**src/rtl/gba_cart_bus_frontend.sv**
```systemverilog
// rtl/gba_cart_bus_frontend.sv - GBA cartridge ROM-bus (CS1) front end: sync, address tracking, memory requests
module gba_cart_bus_frontend #(
    parameter int SYNC_STAGES = 2,
    parameter int ADDR_W      = 26
) (
    input  logic              clk,
    input  logic              rst,
    input  logic              cart_cs_n,
    input  logic              cart_rd_n,
    input  logic              cart_wr_n,
    input  logic [15:0]       cart_ad_in,
    input  logic [7:0]        cart_a_hi,
    output logic [15:0]       cart_ad_out,
    output logic              cart_ad_oe,
    output logic              from_cart,
    output logic              req_valid,
    input  logic              req_ready,
    output logic [ADDR_W-1:0] req_addr,
    output logic              req_we,
    output logic [15:0]       req_wdata,
    input  logic              rsp_valid,
    input  logic [15:0]       rsp_data,
    output logic              underrun,
    input  logic              underrun_clr
);
    typedef enum logic [2:0] {IDLE, FETCH, WAIT_RSP, READY, WRITE, DRAIN} state_t;
    state_t state, state_next;

    logic [SYNC_STAGES-1:0] cs_sync, rd_sync, wr_sync;
    logic [15:0]            ad_pipe  [SYNC_STAGES];
    logic [7:0]             ahi_pipe [SYNC_STAGES];
    logic                   s_cs, s_rd, s_wr, cs_d, rd_d, wr_d;
    logic [15:0]            s_ad;
    logic [7:0]             s_ahi;
    logic                   cs_fall, cs_rise, rd_rise, wr_rise;

    logic [23:0] hw_addr, hw_inc, hw_next, req_hw;
    logic [15:0] data_reg, wd_cap;
    logic        discard, dr_req, dr_we, dr_rsp;
    logic        dr_req_n, dr_we_n, dr_rsp_n;
    logic        latch_addr, inc_addr, load_req, load_wdata, take_data;
    logic        set_discard, clr_discard, set_underrun;

    // Strobes reset high (inactive); bus data follows through an equal-depth pipe.
    always_ff @(posedge clk or posedge rst) begin
        if (rst) begin
            cs_sync <= '1;
            rd_sync <= '1;
            wr_sync <= '1;
            for (int i = 0; i < SYNC_STAGES; i++) begin
                ad_pipe[i]  <= '0;
                ahi_pipe[i] <= '0;
            end
            cs_d <= 1'b1;
            rd_d <= 1'b1;
            wr_d <= 1'b1;
        end else begin
            cs_sync[0]  <= cart_cs_n;
            rd_sync[0]  <= cart_rd_n;
            wr_sync[0]  <= cart_wr_n;
            ad_pipe[0]  <= cart_ad_in;
            ahi_pipe[0] <= cart_a_hi;
            for (int i = 1; i < SYNC_STAGES; i++) begin
                cs_sync[i]  <= cs_sync[i-1];
                rd_sync[i]  <= rd_sync[i-1];
                wr_sync[i]  <= wr_sync[i-1];
                ad_pipe[i]  <= ad_pipe[i-1];
                ahi_pipe[i] <= ahi_pipe[i-1];
            end
            cs_d <= s_cs;
            rd_d <= s_rd;
            wr_d <= s_wr;
        end
    end

    assign s_cs  = cs_sync[SYNC_STAGES-1];
    assign s_rd  = rd_sync[SYNC_STAGES-1];
    assign s_wr  = wr_sync[SYNC_STAGES-1];
    assign s_ad  = ad_pipe[SYNC_STAGES-1];
    assign s_ahi = ahi_pipe[SYNC_STAGES-1];

    assign cs_fall = cs_d & ~s_cs;
    assign cs_rise = ~cs_d & s_cs;
    assign rd_rise = ~rd_d & s_rd;
    assign wr_rise = ~wr_d & s_wr;

    // Only the low halfword counts, so a burst wraps inside its 128 KB window.
    assign hw_inc  = {hw_addr[23:16], hw_addr[15:0] + 16'd1};
    assign hw_next = latch_addr ? {s_ahi, s_ad} : (inc_addr ? hw_inc : hw_addr);

    always_comb begin
        state_next   = state;
        latch_addr   = 1'b0;
        inc_addr     = 1'b0;
        load_req     = 1'b0;
        load_wdata   = 1'b0;
        take_data    = 1'b0;
        set_discard  = 1'b0;
        clr_discard  = 1'b0;
        set_underrun = 1'b0;
        dr_req_n     = dr_req;
        dr_we_n      = dr_we;
        dr_rsp_n     = dr_rsp;
        case (state)
            IDLE: begin
                if (cs_fall) begin
                    latch_addr = 1'b1;
                    load_req   = 1'b1;
                    state_next = FETCH;
                end
            end
            FETCH: begin
                if (cs_rise) begin
                    state_next  = DRAIN;
                    clr_discard = 1'b1;
                    dr_req_n    = ~req_ready;
                    dr_we_n     = 1'b0;
                    dr_rsp_n    = req_ready;
                end else begin
                    if (rd_rise) begin
                        set_underrun = 1'b1;
                        inc_addr     = 1'b1;
                        set_discard  = 1'b1;
                    end
                    if (req_ready) state_next = WAIT_RSP;
                end
            end
            WAIT_RSP: begin
                if (cs_rise) begin
                    state_next  = DRAIN;
                    clr_discard = 1'b1;
                    dr_req_n    = 1'b0;
                    dr_we_n     = 1'b0;
                    dr_rsp_n    = ~rsp_valid;
                end else begin
                    if (rd_rise) begin
                        set_underrun = 1'b1;
                        inc_addr     = 1'b1;
                    end
                    if (rsp_valid) begin
                        if (discard || rd_rise) begin
                            clr_discard = 1'b1;
                            load_req    = 1'b1;
                            state_next  = FETCH;
                        end else begin
                            take_data  = 1'b1;
                            state_next = READY;
                        end
                    end else if (rd_rise) begin
                        set_discard = 1'b1;
                    end
                end
            end
            READY: begin
                if (cs_rise) begin
                    state_next = DRAIN;
                    dr_req_n   = 1'b0;
                    dr_we_n    = 1'b0;
                    dr_rsp_n   = 1'b0;
                end else if (rd_rise) begin
                    inc_addr   = 1'b1;
                    load_req   = 1'b1;
                    state_next = FETCH;
                end else if (wr_rise && s_rd) begin
                    load_req   = 1'b1;
                    load_wdata = 1'b1;
                    state_next = WRITE;
                end
            end
            WRITE: begin
                if (cs_rise) begin
                    state_next = DRAIN;
                    dr_req_n   = ~req_ready;
                    dr_we_n    = 1'b1;
                    dr_rsp_n   = 1'b0;
                end else if (req_ready) begin
                    inc_addr   = 1'b1;
                    load_req   = 1'b1;
                    state_next = FETCH;
                end
            end
            DRAIN: begin
                // A read accepted here still owes a response that must be swallowed.
                dr_req_n = dr_req & ~req_ready;
                dr_rsp_n = (dr_rsp & ~rsp_valid) | (dr_req & req_ready & ~dr_we);
                if (!dr_req_n && !dr_rsp_n) state_next = IDLE;
            end
            default: state_next = IDLE;
        endcase
    end

    always_ff @(posedge clk or posedge rst) begin
        if (rst) begin
            state     <= IDLE;
            hw_addr   <= '0;
            req_hw    <= '0;
            data_reg  <= '0;
            wd_cap    <= '0;
            req_wdata <= '0;
            discard   <= 1'b0;
            dr_req    <= 1'b0;
            dr_we     <= 1'b0;
            dr_rsp    <= 1'b0;
            underrun  <= 1'b0;
        end else begin
            state   <= state_next;
            hw_addr <= hw_next;
            dr_req  <= dr_req_n;
            dr_we   <= dr_we_n;
            dr_rsp  <= dr_rsp_n;
            if (load_req)   req_hw    <= hw_next;
            if (take_data)  data_reg  <= rsp_data;
            if (!s_wr)      wd_cap    <= s_ad;
            if (load_wdata) req_wdata <= wd_cap;
            if (set_discard)      discard <= 1'b1;
            else if (clr_discard) discard <= 1'b0;
            if (set_underrun)      underrun <= 1'b1;
            else if (underrun_clr) underrun <= 1'b0;
        end
    end

    assign from_cart   = (state != IDLE);
    assign cart_ad_out = data_reg;
    assign cart_ad_oe  = ~s_cs & ~s_rd & (state != DRAIN);
    assign req_valid   = (state == FETCH) | (state == WRITE) | ((state == DRAIN) & dr_req);
    assign req_we      = (state == WRITE) | ((state == DRAIN) & dr_req & dr_we);
    assign req_addr    = ADDR_W'({1'b0, req_hw, 1'b0});

endmodule

```
**config.mk**
```make
export PLATFORM = asap7
export DESIGN_NAME = gba_cart_bus_frontend
export DESIGN_NICKNAME = d
export VERILOG_FILES = /design/src/rtl/gba_cart_bus_frontend.sv
export SDC_FILE = /design/constraint.sdc
export NUM_CORES = 1
export LEC_CHECK = 0
export BUFFER_PORTS_ARGS = -buffer_cell BUFx2_ASAP7_75t_R
export CORE_AREA = 1 1 13.9 14.1
export CORNER = BC
export DETAILED_ROUTE_END_ITERATION = 7
export DIE_AREA = 0 0 14.9 15.1
export PLACE_DENSITY_LB_ADDON = 0.15
export SETUP_SLACK_MARGIN = 40.0
export SYNTH_ARGS = -nofsm -noshare
export SYNTH_HDL_FRONTEND = slang
export SYNTH_SLANG_ARGS = --single-unit
export TNS_END_PERCENT = 100
```
**constraint.sdc**
```tcl
# times in ps, capacitances in fF
create_clock -name clk -period 655 [get_ports clk]
set_input_delay 32.75 -clock clk [delete_from_list [all_inputs] [get_ports clk]]
set_output_delay 32.75 -clock clk [all_outputs]
set_load 2 [all_outputs]
```
### After elaboration in Yosys (flattened, before gate mapping)

Cells that the tools add are included.

| operators by class | value |
|---|---|
| add/sub/neg operators | 1 |
| eq/ne operators | 19 |
| multiplexer cells | 55 |
| bitwise logic cells | 24 |
| reductions and logical operators | 21 |

Operators with widths:

| cell | number |
|---|---|
| $mux 1 | 33 |
| $mux 3 | 11 |
| $mux 24 | 1 |
| $pmux 3 s6 | 1 |
| $add 16x1->16 const B | 1 |
| $mux 16 | 1 |
| $and 1x1->1 | 12 |
| $ne 3x3->1 const B | 4 |
| $ne 2x2->1 const B | 5 |
| $ne 2x1->1 const B | 4 |
| $not 1->1 | 8 |
| $pmux 1 s2 | 4 |
| $pmux 1 s4 | 2 |
| $reduce_or 2->1 | 4 |
| $eq 3x2->1 const B | 2 |
| $eq 3x3->1 const B | 2 |
| $reduce_and 3->1 | 2 |
| $reduce_and 6->1 | 1 |
| $reduce_bool 2->1 | 3 |
| $reduce_bool 3->1 | 2 |
| $ne 4x4->1 const B | 1 |
| $or 1x1->1 | 4 |
| $reduce_and 4->1 | 1 |
| $reduce_bool 4->1 | 1 |
| 8 further kinds | 10 |

| storage, ports and cells | value |
|---|---|
| bits in registers | 161 |
| bits of input ports | 48 |
| output and inout port bits | 63 |

### Longest topological paths before layout

Gate-level depths: netlist (run 1).

| logic depth | value |
|---|---|
| word-level depth | 9 |
| gate-level depth with buffers | 9 |
| mapped depth without buffers | 6 |

### Worst setup path after synthesis (run 1)

Ideal clock, no wire load.

| timing path | value |
|---|---|
| path type | reg-to-reg |
| start | register hw_addr[1] |
| end | register req_hw[15] |
| setup time | 14.8 ps |
| data arrival time | 227.5 ps |
| slack | 412.7 ps |
| cell stages (with the launch flop) | 7 |
| path buffers | 0 |
| period minus slack after synthesis | 242.3 ps |
| cells stage by stage | DFFASRHQNx1 -> OR4x2 -> OR4x2 -> OR3x1 -> OR3x1 -> XOR2x2 -> AO221x2 |

| between the ends | value |
|---|---|
| longest elaborated chain between the ends | 3 |

Ends and longest elaborated chain:

| element | line | source |
|---|---|---|
| from (decl) | 37 | `logic [23:0] hw_addr, hw_inc, hw_next, req_hw;` |
| from (signal assigned) | 207 | `hw_addr <= hw_next;` |
| $add 16x1->16 | 88 | `assign hw_inc = {hw_addr[23:16], hw_addr[15:0] + 16'd1};` |
| $mux 16 | 89 | `assign hw_next = latch_addr ? {s_ahi, s_ad} : (inc_addr ? hw_inc : hw_addr);` |
| $mux 24 | 89 |  |
| to (signal assigned) | 211 | `if (load_req) req_hw <= hw_next;` |
| to (decl) | 37 |  |

No other way between the ends.
A chain may end at the register's enable or synchronous reset.

### Worst setup path in the final report (run 1)

| timing path | value |
|---|---|
| start | register wr_sync[1] |
| end | register req_hw[1] |

| between the ends | value |
|---|---|
| longest elaborated chain between the ends | 6 |

Ends and longest elaborated chain:

| element | line | source |
|---|---|---|
| from (decl) | 29 | `logic [SYNC_STAGES-1:0] cs_sync, rd_sync, wr_sync;` |
| from (signal, indexed assignment) | 66 | `wr_sync[i] <= wr_sync[i-1];` |
| $and 1x1->1 | 85 | `assign wr_rise = ~wr_d & s_wr;` |
| $logic_and 1x1->1 | 164 | `end else if (wr_rise && s_rd) begin` |
| $mux 1 | 164 |  |
| $mux 1 | 160 | `end else if (rd_rise) begin` |
| $mux 1 | 155 | `if (cs_rise) begin` |
| $pmux 1 s4 | 104 | `case (state)` |

No other way between the ends.

==> summary.txt, run 1 <==
Outcome
  – Result of the run: finished, violations left
  – Violated checks: negative hold slack

Power
  – Internal Pwr Total: 957.9 uW
  – Share of total power consumed by net switching: 33.76%
  – Portion of total power attributed to combinational logic: 36.5%
  – Leakage: 0.05900 uW
  – Peak ir drop on the vdd network: 3392 uV
  – Net switching power: 488.3 uW
  – Part of the power in registers: 39.7%
  – Pwr/cell area: 11050 mW/mm^2
  – Power share of the clock group: 23.9%

Floorplanning
  – Height of the die: 15.10 microns
  – Number of cell rows: 48
  – Effective utilization at floorplan: 60.69%
  – Die area: 225.0 sq um
  – Number of top-level design ports: 111
  – Horiz. Die Dim: 14.90 microns
  – Core Footprint: 166.6 sq um

Critical path
  – CP max FO: 26
  – Worst path required time: 713 ps
  – WS Path Type: reg -> reg
  – FF-to-FF End: req_hw[1]
  – Critical Path Sink Type: flip-flop
  – Slowest-stage cell, CP: AOI221x1
  – Origin of the critical flop-to-flop path: wr_sync[1]
  – Worst Path Arrival: 457 ps
  – Slowest Stage Delay on Critical Path: 118 ps
  – Critical Path, Cell by Cell: INVx1, AOI21x1, NOR2x1, AOI221x1, BUFx3, OA21x2
  – Startpoint types: flip-flop
  – Register-to-register setup slack: 255 ps
  – R2R cell count: 6

STA
  – Worst-Margin Slew: 267.0 ps
  – Layout Skew: 5.154 ps
  – Final worst path period share: 61.03%
  – Unrepaired setup endpoints after global routing: false
  – Number of failing setup endpoints in the final timing report: 0
  – Worst hold slack: -1.464 ps
  – Fmax achieved: 2502 MHz
  – Final count of hold timing violations: 5
  – Worst setup slack after layout: 255.3 ps
  – Setup TNS after final layout: 0 ps
  – Post-layout min period: 399.7 ps
  – Worst relative slew slack: 16.55%
  – Fin. max-slew vios: 0

Layout
  – Number of antenna repair diodes: 0
  – Layout overhead on the synthesized area: 29.45%
  – Leading cell types in the layout, fill and taps excluded: 227 x BUFx2, 161 x DFFASRHQNx1, 161 x TIEHIx1
  – Fraction of final layout cells with drive strength greater than 1: 38.66%
  – Fill count: 741
  – Most frequent standard cell in the layout excluding fill and tap cells: BUFx2
  – Post-Layout Cell Count: 1097
  – Net count of the finished layout: 1036
  – Final instance area: 130.9 sq um

Placed design
  – DP Area: 116.6 sq um
  – Count of buffers from port buffering: 108
  – Final GP Congestion: 0.5957
  – Setup WS pre-CTS: 259.6 ps
  – Hpwl dp: 1.268 mm
  – Number of cells in the design after placement: 948

Drt
  – Average wire length per cell after detail routing: 1.756 microns
  – Via total after detailed routing: 6973
  – Wire length on M3: 1.030 mm
  – Remaining antenna violation count: 0
  – Total routed wire length on the M2 layer: 625 microns
  – M4 WL: 201 microns
  – Residual DRC: 0
  – Number of search-and-repair iterations in the first detailed-routing pass: 4
  – Final routed wirelength across all metal layers: 1.926 mm
  – Via density per instance: 6.356
  – Violation count after the first detailed-route iteration: 210

Synth
  – Number of instances in the synthesized netlist: 613
  – Number of storage elements in the synthesis netlist: 161
  – Sequential cell area fraction in the yosys report: 60.38%
  – Synthesized area: 101.1 sq um
  – Yosys warning total: 1
  – Average cell area after synthesis: 0.1649 sq um
  – Unique cell type count in the Yosys netlist: 42

CTS
  – Cts bufs inserted: 17
  – H-tree levels: 4
  – CTS tree: built
  – Clk slew on worst S/H paths: 13 ps
  – Source-to-sink clock delay at the later pin of the worst-skew pair: 63 ps
  – Root Driver: BUFx4
  – Sinks on the clock net: 161
  – Deepest clock path buffer count: 2

Hold path
  – Min-delay worst type: in -> async

Global route
  – Maximum number of pins on one net before global-route repair: 95
  – Global route total overflow: 0
  – Global-route wire length before repair: 3.163 mm
  – Vias in the first global route: 6706
  – GRT Util Overall: 10.90%

Run
  – Max-cap viol count: 0
[sequential cells by signal, indices dropped and copies added, names as in the netlist, 2 cells and up]
register,count
hw_addr,24
wr_sync,2
req_hw,24
rd_sync,2
cs_sync,2
req_wdata,16
ad_pipe,16
state,3
cart_ad_out,16
ahi_pipe,8
s_ahi,8
s_ad,16
wd_cap,16
[logic make-up after synthesis]
family | share of synthesized area [%]
simple gates | 13.21
other cells | 0.08654
compound gates | 18.15
xor+xnor | 1.111
flops | 60.38
fa+ha+maj | 0.1298
buf+inv | 6.938
[critical path, delay by kind of cell, from the launching register on]
kind	cells	cell delay, ps
buf+inv	2	138
compound gates	3	162
flops	1	71
simple gates	1	16
[stage by stage]
step / utilization (%) / power (uW) / hold slack (ps)
finish: 78.56 / 1446 / -1.464
global route: 78.56 / 1488 / 0.2234
CTS: 78.56 / 1442 / 0.3457
detailed placement: 70.01 / 1084 / 31.26
global placement: 70.01 / 1075 / 30.88
floorplan: - / 970.0 / 22.78
[power by group through the flow]
stage	registers [uW]	clock network, uW	logic (uW)
after floorplan	555	0	415
after global placement	576	0	499
after detailed placement	577	0	507
after CTS	572	347	524
after global routing	579	358	551
final	574	346	527
[how the worst max path moves through the flow]
stage                           from         to  slack, ps  cells past startpoint
after floorplan                  rst       cs_d        195                      1
after global placement    wr_sync[1]  req_hw[1]        266                      6
after detailed placement  wr_sync[1]  req_hw[1]        260                      6
after CTS                 wr_sync[1]  req_hw[1]        258                      6
after global routing      wr_sync[1]  req_hw[8]        237                      6
final                     wr_sync[1]  req_hw[1]        255                      6
[layer usage]
metal | vias up | part of all wire (%) | global-route usage, %
M6 | 0 | 0 | 0
M4 | 81 | 10 | 3.742
M1 | 2569 | - | -
M3 | 479 | 53 | 23.56
M7 | - | 0 | 0
M5 | 0 | 3.6 | 3.802
M2 | 3844 | 32 | 22.29
[final cells by class]
class                      count  area, sq um  share of cell area, %
clock buffer                  24        4.505                  3.443
clock inverter                 8        1.210                 0.9248
inverter                     104        4.593                  3.510
multi-input combinational    314        32.95                  25.18
sequential                   161        61.03                  46.64
tap                           96        2.799                  2.139
tie                          163        7.130                  5.448
timing repair buffer         227        16.64                  12.71
[repair_timing]
| action | 4_1_cts | 5_1_grt |
|---|---|---|
| hold endpoints to repair | 45 | 0 |
| endpoints found under the setup margin | 0 | 0 |
| setup buffers | 0 | 0 |
| hold buffers | 117 | 0 |
| gates resized for setup | 0 | 0 |
[cell usage after synthesis (all sizes together)]
cell / instances / area, sq um
AO31: 1 / 0.2333
AOI21: 29 / 3.383
DFFASRHQN: 161 / 61.03
OR4: 7 / 0.7436
OAI21: 15 / 1.750
NOR2: 14 / 1.225
BUF: 32 / 2.449
AO32: 4 / 0.4666
NAND3: 2 / 0.3208
AOI22: 4 / 0.5832
XNOR2: 4 / 0.6415
AND2: 39 / 3.470
OAI22: 2 / 0.2916
OR5: 3 / 0.3499
TIEHI: 1 / 0.04374
AND4: 5 / 0.5103
INV: 104 / 4.564
AND5: 1 / 0.1166
AO22: 1 / 0.1312
AO221: 7 / 1.035
AO222: 1 / 0.1750
AND3: 5 / 0.4374
XOR2: 3 / 0.4811
OA211: 9 / 1.050
AO211: 2 / 0.4666
AO21: 27 / 2.362
NAND2: 50 / 4.374
OA21: 53 / 5.409
OA31: 3 / 0.6561
OR3: 16 / 1.458
TIELO: 1 / 0.04374
OA22: 1 / 0.1458
AOI221: 1 / 0.2041
OR2: 4 / 0.3499
MAJ: 1 / 0.1312
(Power assumes the default switching activity.)
==> run 2, diff against run 1 <==
--- a/config.mk
+++ b/config.mk
@@ -6,10 +6,10 @@
 export NUM_CORES = 1
 export LEC_CHECK = 0
 export BUFFER_PORTS_ARGS = -buffer_cell BUFx2_ASAP7_75t_R
-export CORE_AREA = 1 1 13.9 14.1
+export CORE_AREA = 1 1 14.4 14.6
 export CORNER = BC
 export DETAILED_ROUTE_END_ITERATION = 7
-export DIE_AREA = 0 0 14.9 15.1
+export DIE_AREA = 0 0 15.4 15.6
 export PLACE_DENSITY_LB_ADDON = 0.15
 export SETUP_SLACK_MARGIN = 40.0
 export SYNTH_ARGS = -nofsm -noshare
==> constraint.sdc (replaced) <==
# times in ps, capacitances in fF
create_clock -name clk -period 380 [get_ports clk]
set_input_delay 19 -clock clk [delete_from_list [all_inputs] [get_ports clk]]
set_output_delay 19 -clock clk [all_outputs]
set_load 2 [all_outputs]
==> summary.txt, run 2 (synthesized netlist as in run 1, its figures left out) <==
Outcome
  – Result of the run: finished, violations left
  – Violated checks: negative hold slack

CTS
  – Root Driver: BUFx4
  – Cts bufs inserted: 17
  – Deepest clock path buffer count: 2
  – Post-CTS setup buffers: 0
  – Source-to-sink clock delay at the later pin of the worst-skew pair: 62 ps
  – Clk slew on worst S/H paths: 12 ps
  – CTS tree: built
  – Sinks on the clock net: 161
  – H-tree levels: 4

Global route
  – Maximum number of pins on one net before global-route repair: 61
  – Global route total overflow: 0
  – Vias in the first global route: 6962
  – GRT Util Overall: 10.59%
  – Global-route wire length before repair: 3.340 mm

STA
  – Worst relative slew slack: 42.56%
  – Final worst path period share: 75.57%
  – Fin. max-slew vios: 0
  – Setup TNS after final layout: 0 ps
  – Final count of hold timing violations: 3
  – Number of failing setup endpoints in the final timing report: 0
  – Unrepaired setup endpoints after global routing: false
  – Worst hold slack: -5.107 ps
  – Layout Skew: 4.237 ps
  – Fmax achieved: 3482 MHz
  – Worst setup slack after layout: 92.83 ps
  – Post-layout min period: 287.2 ps
  – Worst-Margin Slew: 183.8 ps

Layout
  – Fraction of final layout cells with drive strength greater than 1: 42.08%
  – Final instance area: 135.8 sq um
  – Largest registers in the final layout: hw_addr: 24 flops, req_hw: 24 flops
  – Layout overhead on the synthesized area: 34.30%
  – Area taken by multi-input logic gates: 32.95 sq um
  – Most frequent standard cell in the layout excluding fill and tap cells: BUFx2
  – Leading cell types in the layout, fill and taps excluded: 275 x BUFx2, 161 x DFFASRHQNx1, 161 x TIEHIx1
  – Sequential cell area: 61.03 sq um
  – Number of antenna repair diodes: 0
  – Net count of the finished layout: 1095
  – Fill count: 804

Floorplanning
  – Die area: 240.2 sq um
  – Number of cell rows: 50
  – Core Footprint: 180.1 sq um
  – Number of top-level design ports: 111
  – Horiz. Die Dim: 15.40 microns
  – Height of the die: 15.60 microns
  – Effective utilization at floorplan: 56.14%

Run
  – Max-cap viol count: 0

Critical path
  – Worst path required time: 428 ps
  – Worst Path Arrival: 335 ps
  – Startpoint types: flip-flop
  – CP max FO: 21
  – WS Path Type: reg -> reg
  – Critical Path Sink Type: flip-flop

Drt
  – Number of search-and-repair iterations in the first detailed-routing pass: 4
  – Via density per instance: 6.272
  – Final routed wirelength across all metal layers: 2.012 mm
  – Via total after detailed routing: 7276
  – Remaining antenna violation count: 0
  – Violation count after the first detailed-route iteration: 165
  – Residual DRC: 0
  – Average wire length per cell after detail routing: 1.734 microns

Placed design
  – Final GP Congestion: 0.5784
  – DP Area: 117.8 sq um
  – Hpwl dp: 1.279 mm
  – Count of buffers from port buffering: 108
  – Setup WS pre-CTS: 106.6 ps

Power
  – Leakage: 0.06263 uW
  – Pwr/cell area: 18640 mW/mm^2
  – Peak ir drop on the vdd network: 5900 uV

Hold path
  – Min-delay worst type: in -> async
==> run 2: worst max-delay path: stages, from the launching register on <==
cell and delay (ps):
DFFASRHQNx1 66, INVx1 36, NAND2x1 20, OR5x1 67, BUFx6f 34, NAND2x1 13
OA21x2 17, BUFx2 12
==> run 2: layout make-up <==
| cell class | count | share of cell area, % |
|---|---|---|
| inverters | 104 | 3.383 |
| well taps | 100 | 2.148 |
| multi-input cells | 314 | 24.27 |
| flip-flops and latches | 161 | 44.96 |
| clock inverters | 8 | 1.042 |
| clock buffers | 24 | 3.319 |
| tie cells | 163 | 5.252 |
| repair buffers | 286 | 15.63 |
==> run 2: routing by layer <==
layer	wire length [microns]	vias up	track usage, %
M6	0	0	0
M1	-	2687	-
M2	675	3983	22.99
M3	1066	525	22.76
M7	0	-	0
M5	68	0	3.121
M4	202	81	2.946
==> run 2: path summary, 6_finish.rpt <==
| check | endpoint | from | slack [ps] | depth (start not counted) |
|---|---|---|---|---|
| worst max register to register | cart_ad_out[8] | state[1] | 93 | 7 |
| worst max-delay path | cart_ad_out[8] | state[1] | 93 | 7 |
| min in group clk | ahi_pipe[8] | cart_a_hi[0] | 3 | 5 |
| worst min-delay path | wd_cap[11] | rst | -5 | 4 |
| max in group asynchronous | cs_d | rst | 257 | 5 |
| worst min register to register | s_ad[3] | ad_pipe[19] | 28 | 1 |
==> run 2: per-stage QoR <==
| stage | instances | total power (uW) | util (%) |
|---|---|---|---|
| CTS | 1159 | 2527 | 75.35 |
| global placement | 963 | 1856 | 65.43 |
| global route | 1160 | 2605 | 75.39 |
| finish | 1160 | 2531 | 75.39 |
| floorplan | 774 | 1667 | - |
| detailed placement | 963 | 1868 | 65.43 |
==> run 2: report_power, final <==
part | internal (uW) | switching, uW | leakage, uW
logic | 498 | 470 | 0.0388
clock network | 341 | 256 | 0.00482
registers | 839 | 128 | 0.0190
==> run 2: repair_timing <==
action | in CTS | in global routing
hold buffers | 164 | 1
hold endpoints to repair | 93 | 1
resized for setup | 0 | 0
==> run 3, diff against run 2 <==
--- a/config.mk
+++ b/config.mk
@@ -5,11 +5,12 @@
 export SDC_FILE = /design/constraint.sdc
 export NUM_CORES = 1
 export LEC_CHECK = 0
+export ABC_AREA = 1
 export BUFFER_PORTS_ARGS = -buffer_cell BUFx2_ASAP7_75t_R
-export CORE_AREA = 1 1 14.4 14.6
+export CORE_AREA = 1 1 15.3 15.5
 export CORNER = BC
 export DETAILED_ROUTE_END_ITERATION = 7
-export DIE_AREA = 0 0 15.4 15.6
+export DIE_AREA = 0 0 16.3 16.5
 export PLACE_DENSITY_LB_ADDON = 0.15
 export SETUP_SLACK_MARGIN = 40.0
 export SYNTH_ARGS = -nofsm -noshare
==> constraint.sdc (replaced) <==
# times in ps, capacitances in fF
create_clock -name clk -period 240 [get_ports clk]
set_input_delay 12 -clock clk [delete_from_list [all_inputs] [get_ports clk]]
set_output_delay 12 -clock clk [all_outputs]
set_load 2 [all_outputs]
==> summary.txt, run 3 <==
Outcome
  – Result of the run: finished clean

Synth
  – List of most frequent post-synthesis cells: 161 x DFFASRHQNx1, 156 x INVx1, 62 x NAND2x1
  – Yosys warning total: 1
  – Number of storage elements in the synthesis netlist: 161
  – Number of instances in the synthesized netlist: 675
  – Synthesized area: 103.7 sq um
  – Predominant post-synthesis flop cell: DFFASRHQNx1
  – Most common cell in the synthesized netlist: DFFASRHQNx1
  – Top cells by area, synth: DFFASRHQNx1 59%, INVx1 6.6%, NAND2x1 5.2%, OAI21x1 5.1%, NOR2x1 4.0%
  – Cell type contributing the most total cell area after synthesis: DFFASRHQNx1
  – Share of synthesized registers carrying an async set or reset: 100.0%
  – Sequential cell area fraction in the yosys report: 58.84%
  – Share of the synthesized area in the top cell type: 58.84%
  – Average cell area after synthesis: 0.1537 sq um
  – Unique cell type count in the Yosys netlist: 30

Floorplanning
  – Number of cell rows: 53
  – Effective utilization at floorplan: 50.84%
  – Core Footprint: 204.0 sq um
  – Horiz. Die Dim: 16.30 microns
  – Die area: 269.0 sq um
  – Number of top-level design ports: 111
  – Height of the die: 16.50 microns

Critical path
  – FF-to-FF End: req_hw[10]
  – Critical Path Sink Type: flip-flop
  – WS Path Type: reg -> reg
  – Startpoint types: flip-flop
  – Worst Path Arrival: 274 ps
  – Worst path required time: 286 ps
  – Worst Setup SP: state[1]
  – R2R cell count: 10
  – Origin of the critical flop-to-flop path: state[1]
  – Register-to-register setup slack: 12 ps
  – Capture point of the critical path: req_hw[10]
  – CP max FO: 12

CTS
  – Clk slew on worst S/H paths: 13 ps
  – Deepest clock path buffer count: 2
  – CTS tree: built
  – Root Driver: BUFx4
  – H-tree levels: 4
  – Source-to-sink clock delay at the later pin of the worst-skew pair: 63 ps
  – Sinks on the clock net: 161
  – Cts bufs inserted: 17

Placed design
  – DP Area: 121.5 sq um
  – Number of cells in the design after placement: 1043
  – Hpwl dp: 1.283 mm
  – Final GP Congestion: 0.5725
  – Count of buffers from port buffering: 108

Drt
  – Final routed wirelength across all metal layers: 2.116 mm
  – Violation count after the first detailed-route iteration: 143
  – Via density per instance: 5.780
  – Remaining antenna violation count: 0
  – Via total after detailed routing: 7658
  – Residual DRC: 0
  – Average wire length per cell after detail routing: 1.597 microns
  – Number of search-and-repair iterations in the first detailed-routing pass: 4

Global route
  – GRT Util Overall: 9.878%
  – Global-route wire length before repair: 3.415 mm
  – Vias in the first global route: 7297
  – Maximum number of pins on one net before global-route repair: 38
  – Global route total overflow: 0

STA
  – Worst-Margin Slew: 83.29 ps
  – Fmax achieved: 4388 MHz
  – Number of failing setup endpoints in the final timing report: 0
  – Fin. max-slew vios: 0
  – Post-layout min period: 227.9 ps
  – Worst relative slew slack: 73.97%
  – Final count of hold timing violations: 0
  – Layout Skew: 4.636 ps
  – Unrepaired setup endpoints after global routing: true
  – Final worst path period share: 94.96%
  – Setup TNS after final layout: 0 ps

Layout
  – Most frequent standard cell in the layout excluding fill and tap cells: BUFx2
  – Final instance area: 149.2 sq um
  – Fill count: 989
  – Leading cell types in the layout, fill and taps excluded: 301 x BUFx2, 161 x DFFASRHQNx1, 161 x TIEHIx1
  – Fraction of final layout cells with drive strength greater than 1: 42.33%
  – Layout overhead on the synthesized area: 43.80%
  – Net count of the finished layout: 1255
  – Largest registers in the final layout: hw_addr: 24 flops, req_hw: 24 flops
  – Post-Layout Cell Count: 1325
  – Number of antenna repair diodes: 0

Power
  – Pwr/cell area: 27050 mW/mm^2
  – Leakage: 0.07383 uW
  – Share of total power consumed by net switching: 37.13%
  – Part of the power in registers: 34.6%
  – Portion of total power attributed to combinational logic: 43.2%
  – Power share of the clock group: 22.1%
  – Net switching power: 1498 uW
  – Internal Pwr Total: 2537 uW
  – Peak ir drop on the vdd network: 8846 uV

Hold path
  – Min-delay worst type: in -> reg

Run
  – Max-cap viol count: 0
==> run 3: changes by cell type after synthesis, moves of 12 or more <==
cell     delta
INVx1      +53
NOR2x1     +34
OAI21x1    +30
OA21x2     -23
AND2x2     -19
AND3x1     +18
OR3x1      -14
NAND2x1    +12
==> run 3: power by group through the flow <==
stage | Clock [uW] | Combinational, uW | Sequential, uW
5_1_grt | 933 | 1830 | 1410
4_1_cts | 900 | 1640 | 1400
2_1_floorplan | 0 | 1130 | 1400
3_5_place_dp | 0 | 1400 | 1420
3_3_place_gp | 0 | 1400 | 1420
6_report | 893 | 1740 | 1400
==> run 3: repair_timing <==
item / in CTS / in global routing
hold buffers: 196 / 0
gates resized for setup: 57 / 34
setup buffers: 24 / 21
setup endpoints to repair: 79 / 82
cloned: 9 / 1
hold endpoints to repair: 153 / 0
pin swaps: 20 / 23
==> run 3: worst max-delay path, stage by stage, from the launching register on <==
cell and delay, ps:
DFFASRHQNx1 47, BUFx3 19, NAND2x2 14, NOR2x2 16, NAND2x2 19, AND2x4 19, NAND2x2 7, NOR2x2 20
BUFx6f 23, NAND2x1 11, OAI21x1 6
==> run 3: kinds of logic (layout without fill, tap and decap cells) <==
logic type,Yosys count,in the layout,share of synthesized area [%]
flops,161,161,58.84
simple gates,173,175,15.59
xor+xnor,7,7,1.082
buf+inv,182,563,8.800
compound gates,150,150,15.60
other cells,2,163,0.08434
==> run 3: how the worst min path moves through the flow <==
stage,from,endpoint,cells past startpoint
after global routing,req_ready,dr_req,6
after CTS,req_ready,dr_req,6
after floorplan,cart_ad_in[0],ad_pipe[16],0
after global placement,cart_a_hi[5],ahi_pipe[13],1
after detailed placement,cart_a_hi[3],ahi_pipe[11],1
final,req_ready,dr_req,6
==> run 3: final cells by class <==
type	instances	area (sq um)	share of cell area [%]
clock inverters	10	0.9185	0.6158
repair buffers	372	29.90	20.05
tie cells	163	7.130	4.780
clock buffers	21	4.024	2.698
multi-input cells	332	35.69	23.93
well taps	106	3.091	2.072
flip-flops and latches	161	61.03	40.92
inverters	160	7.363	4.936
==> run 3: layer usage <==
metal | global-route usage, % | up-vias | routed length, microns
M7 | 0 | - | 0
M6 | 0 | 0 | 0
M5 | 3.123 | 0 | 79
M4 | 2.521 | 78 | 199
M3 | 20.66 | 440 | 1080
M2 | 22.24 | 4187 | 757
M1 | - | 2953 | -
==> run 3: per-stage QoR <==
step | power (uW) | setup WS, ps | hold slack (ps) | utilization (%)
2_1_floorplan | 2536 | 25.81 | 2.028 | -
3_3_place_gp | 2812 | 14.41 | 13.02 | 59.56
3_5_place_dp | 2821 | 12.73 | 13.10 | 59.56
4_1_cts | 3932 | 21.40 | 1.305 | 71.46
5_1_grt | 4171 | 7.820 | 1.758 | 73.11
6_report | 4035 | 12.09 | 2.706 | 73.11
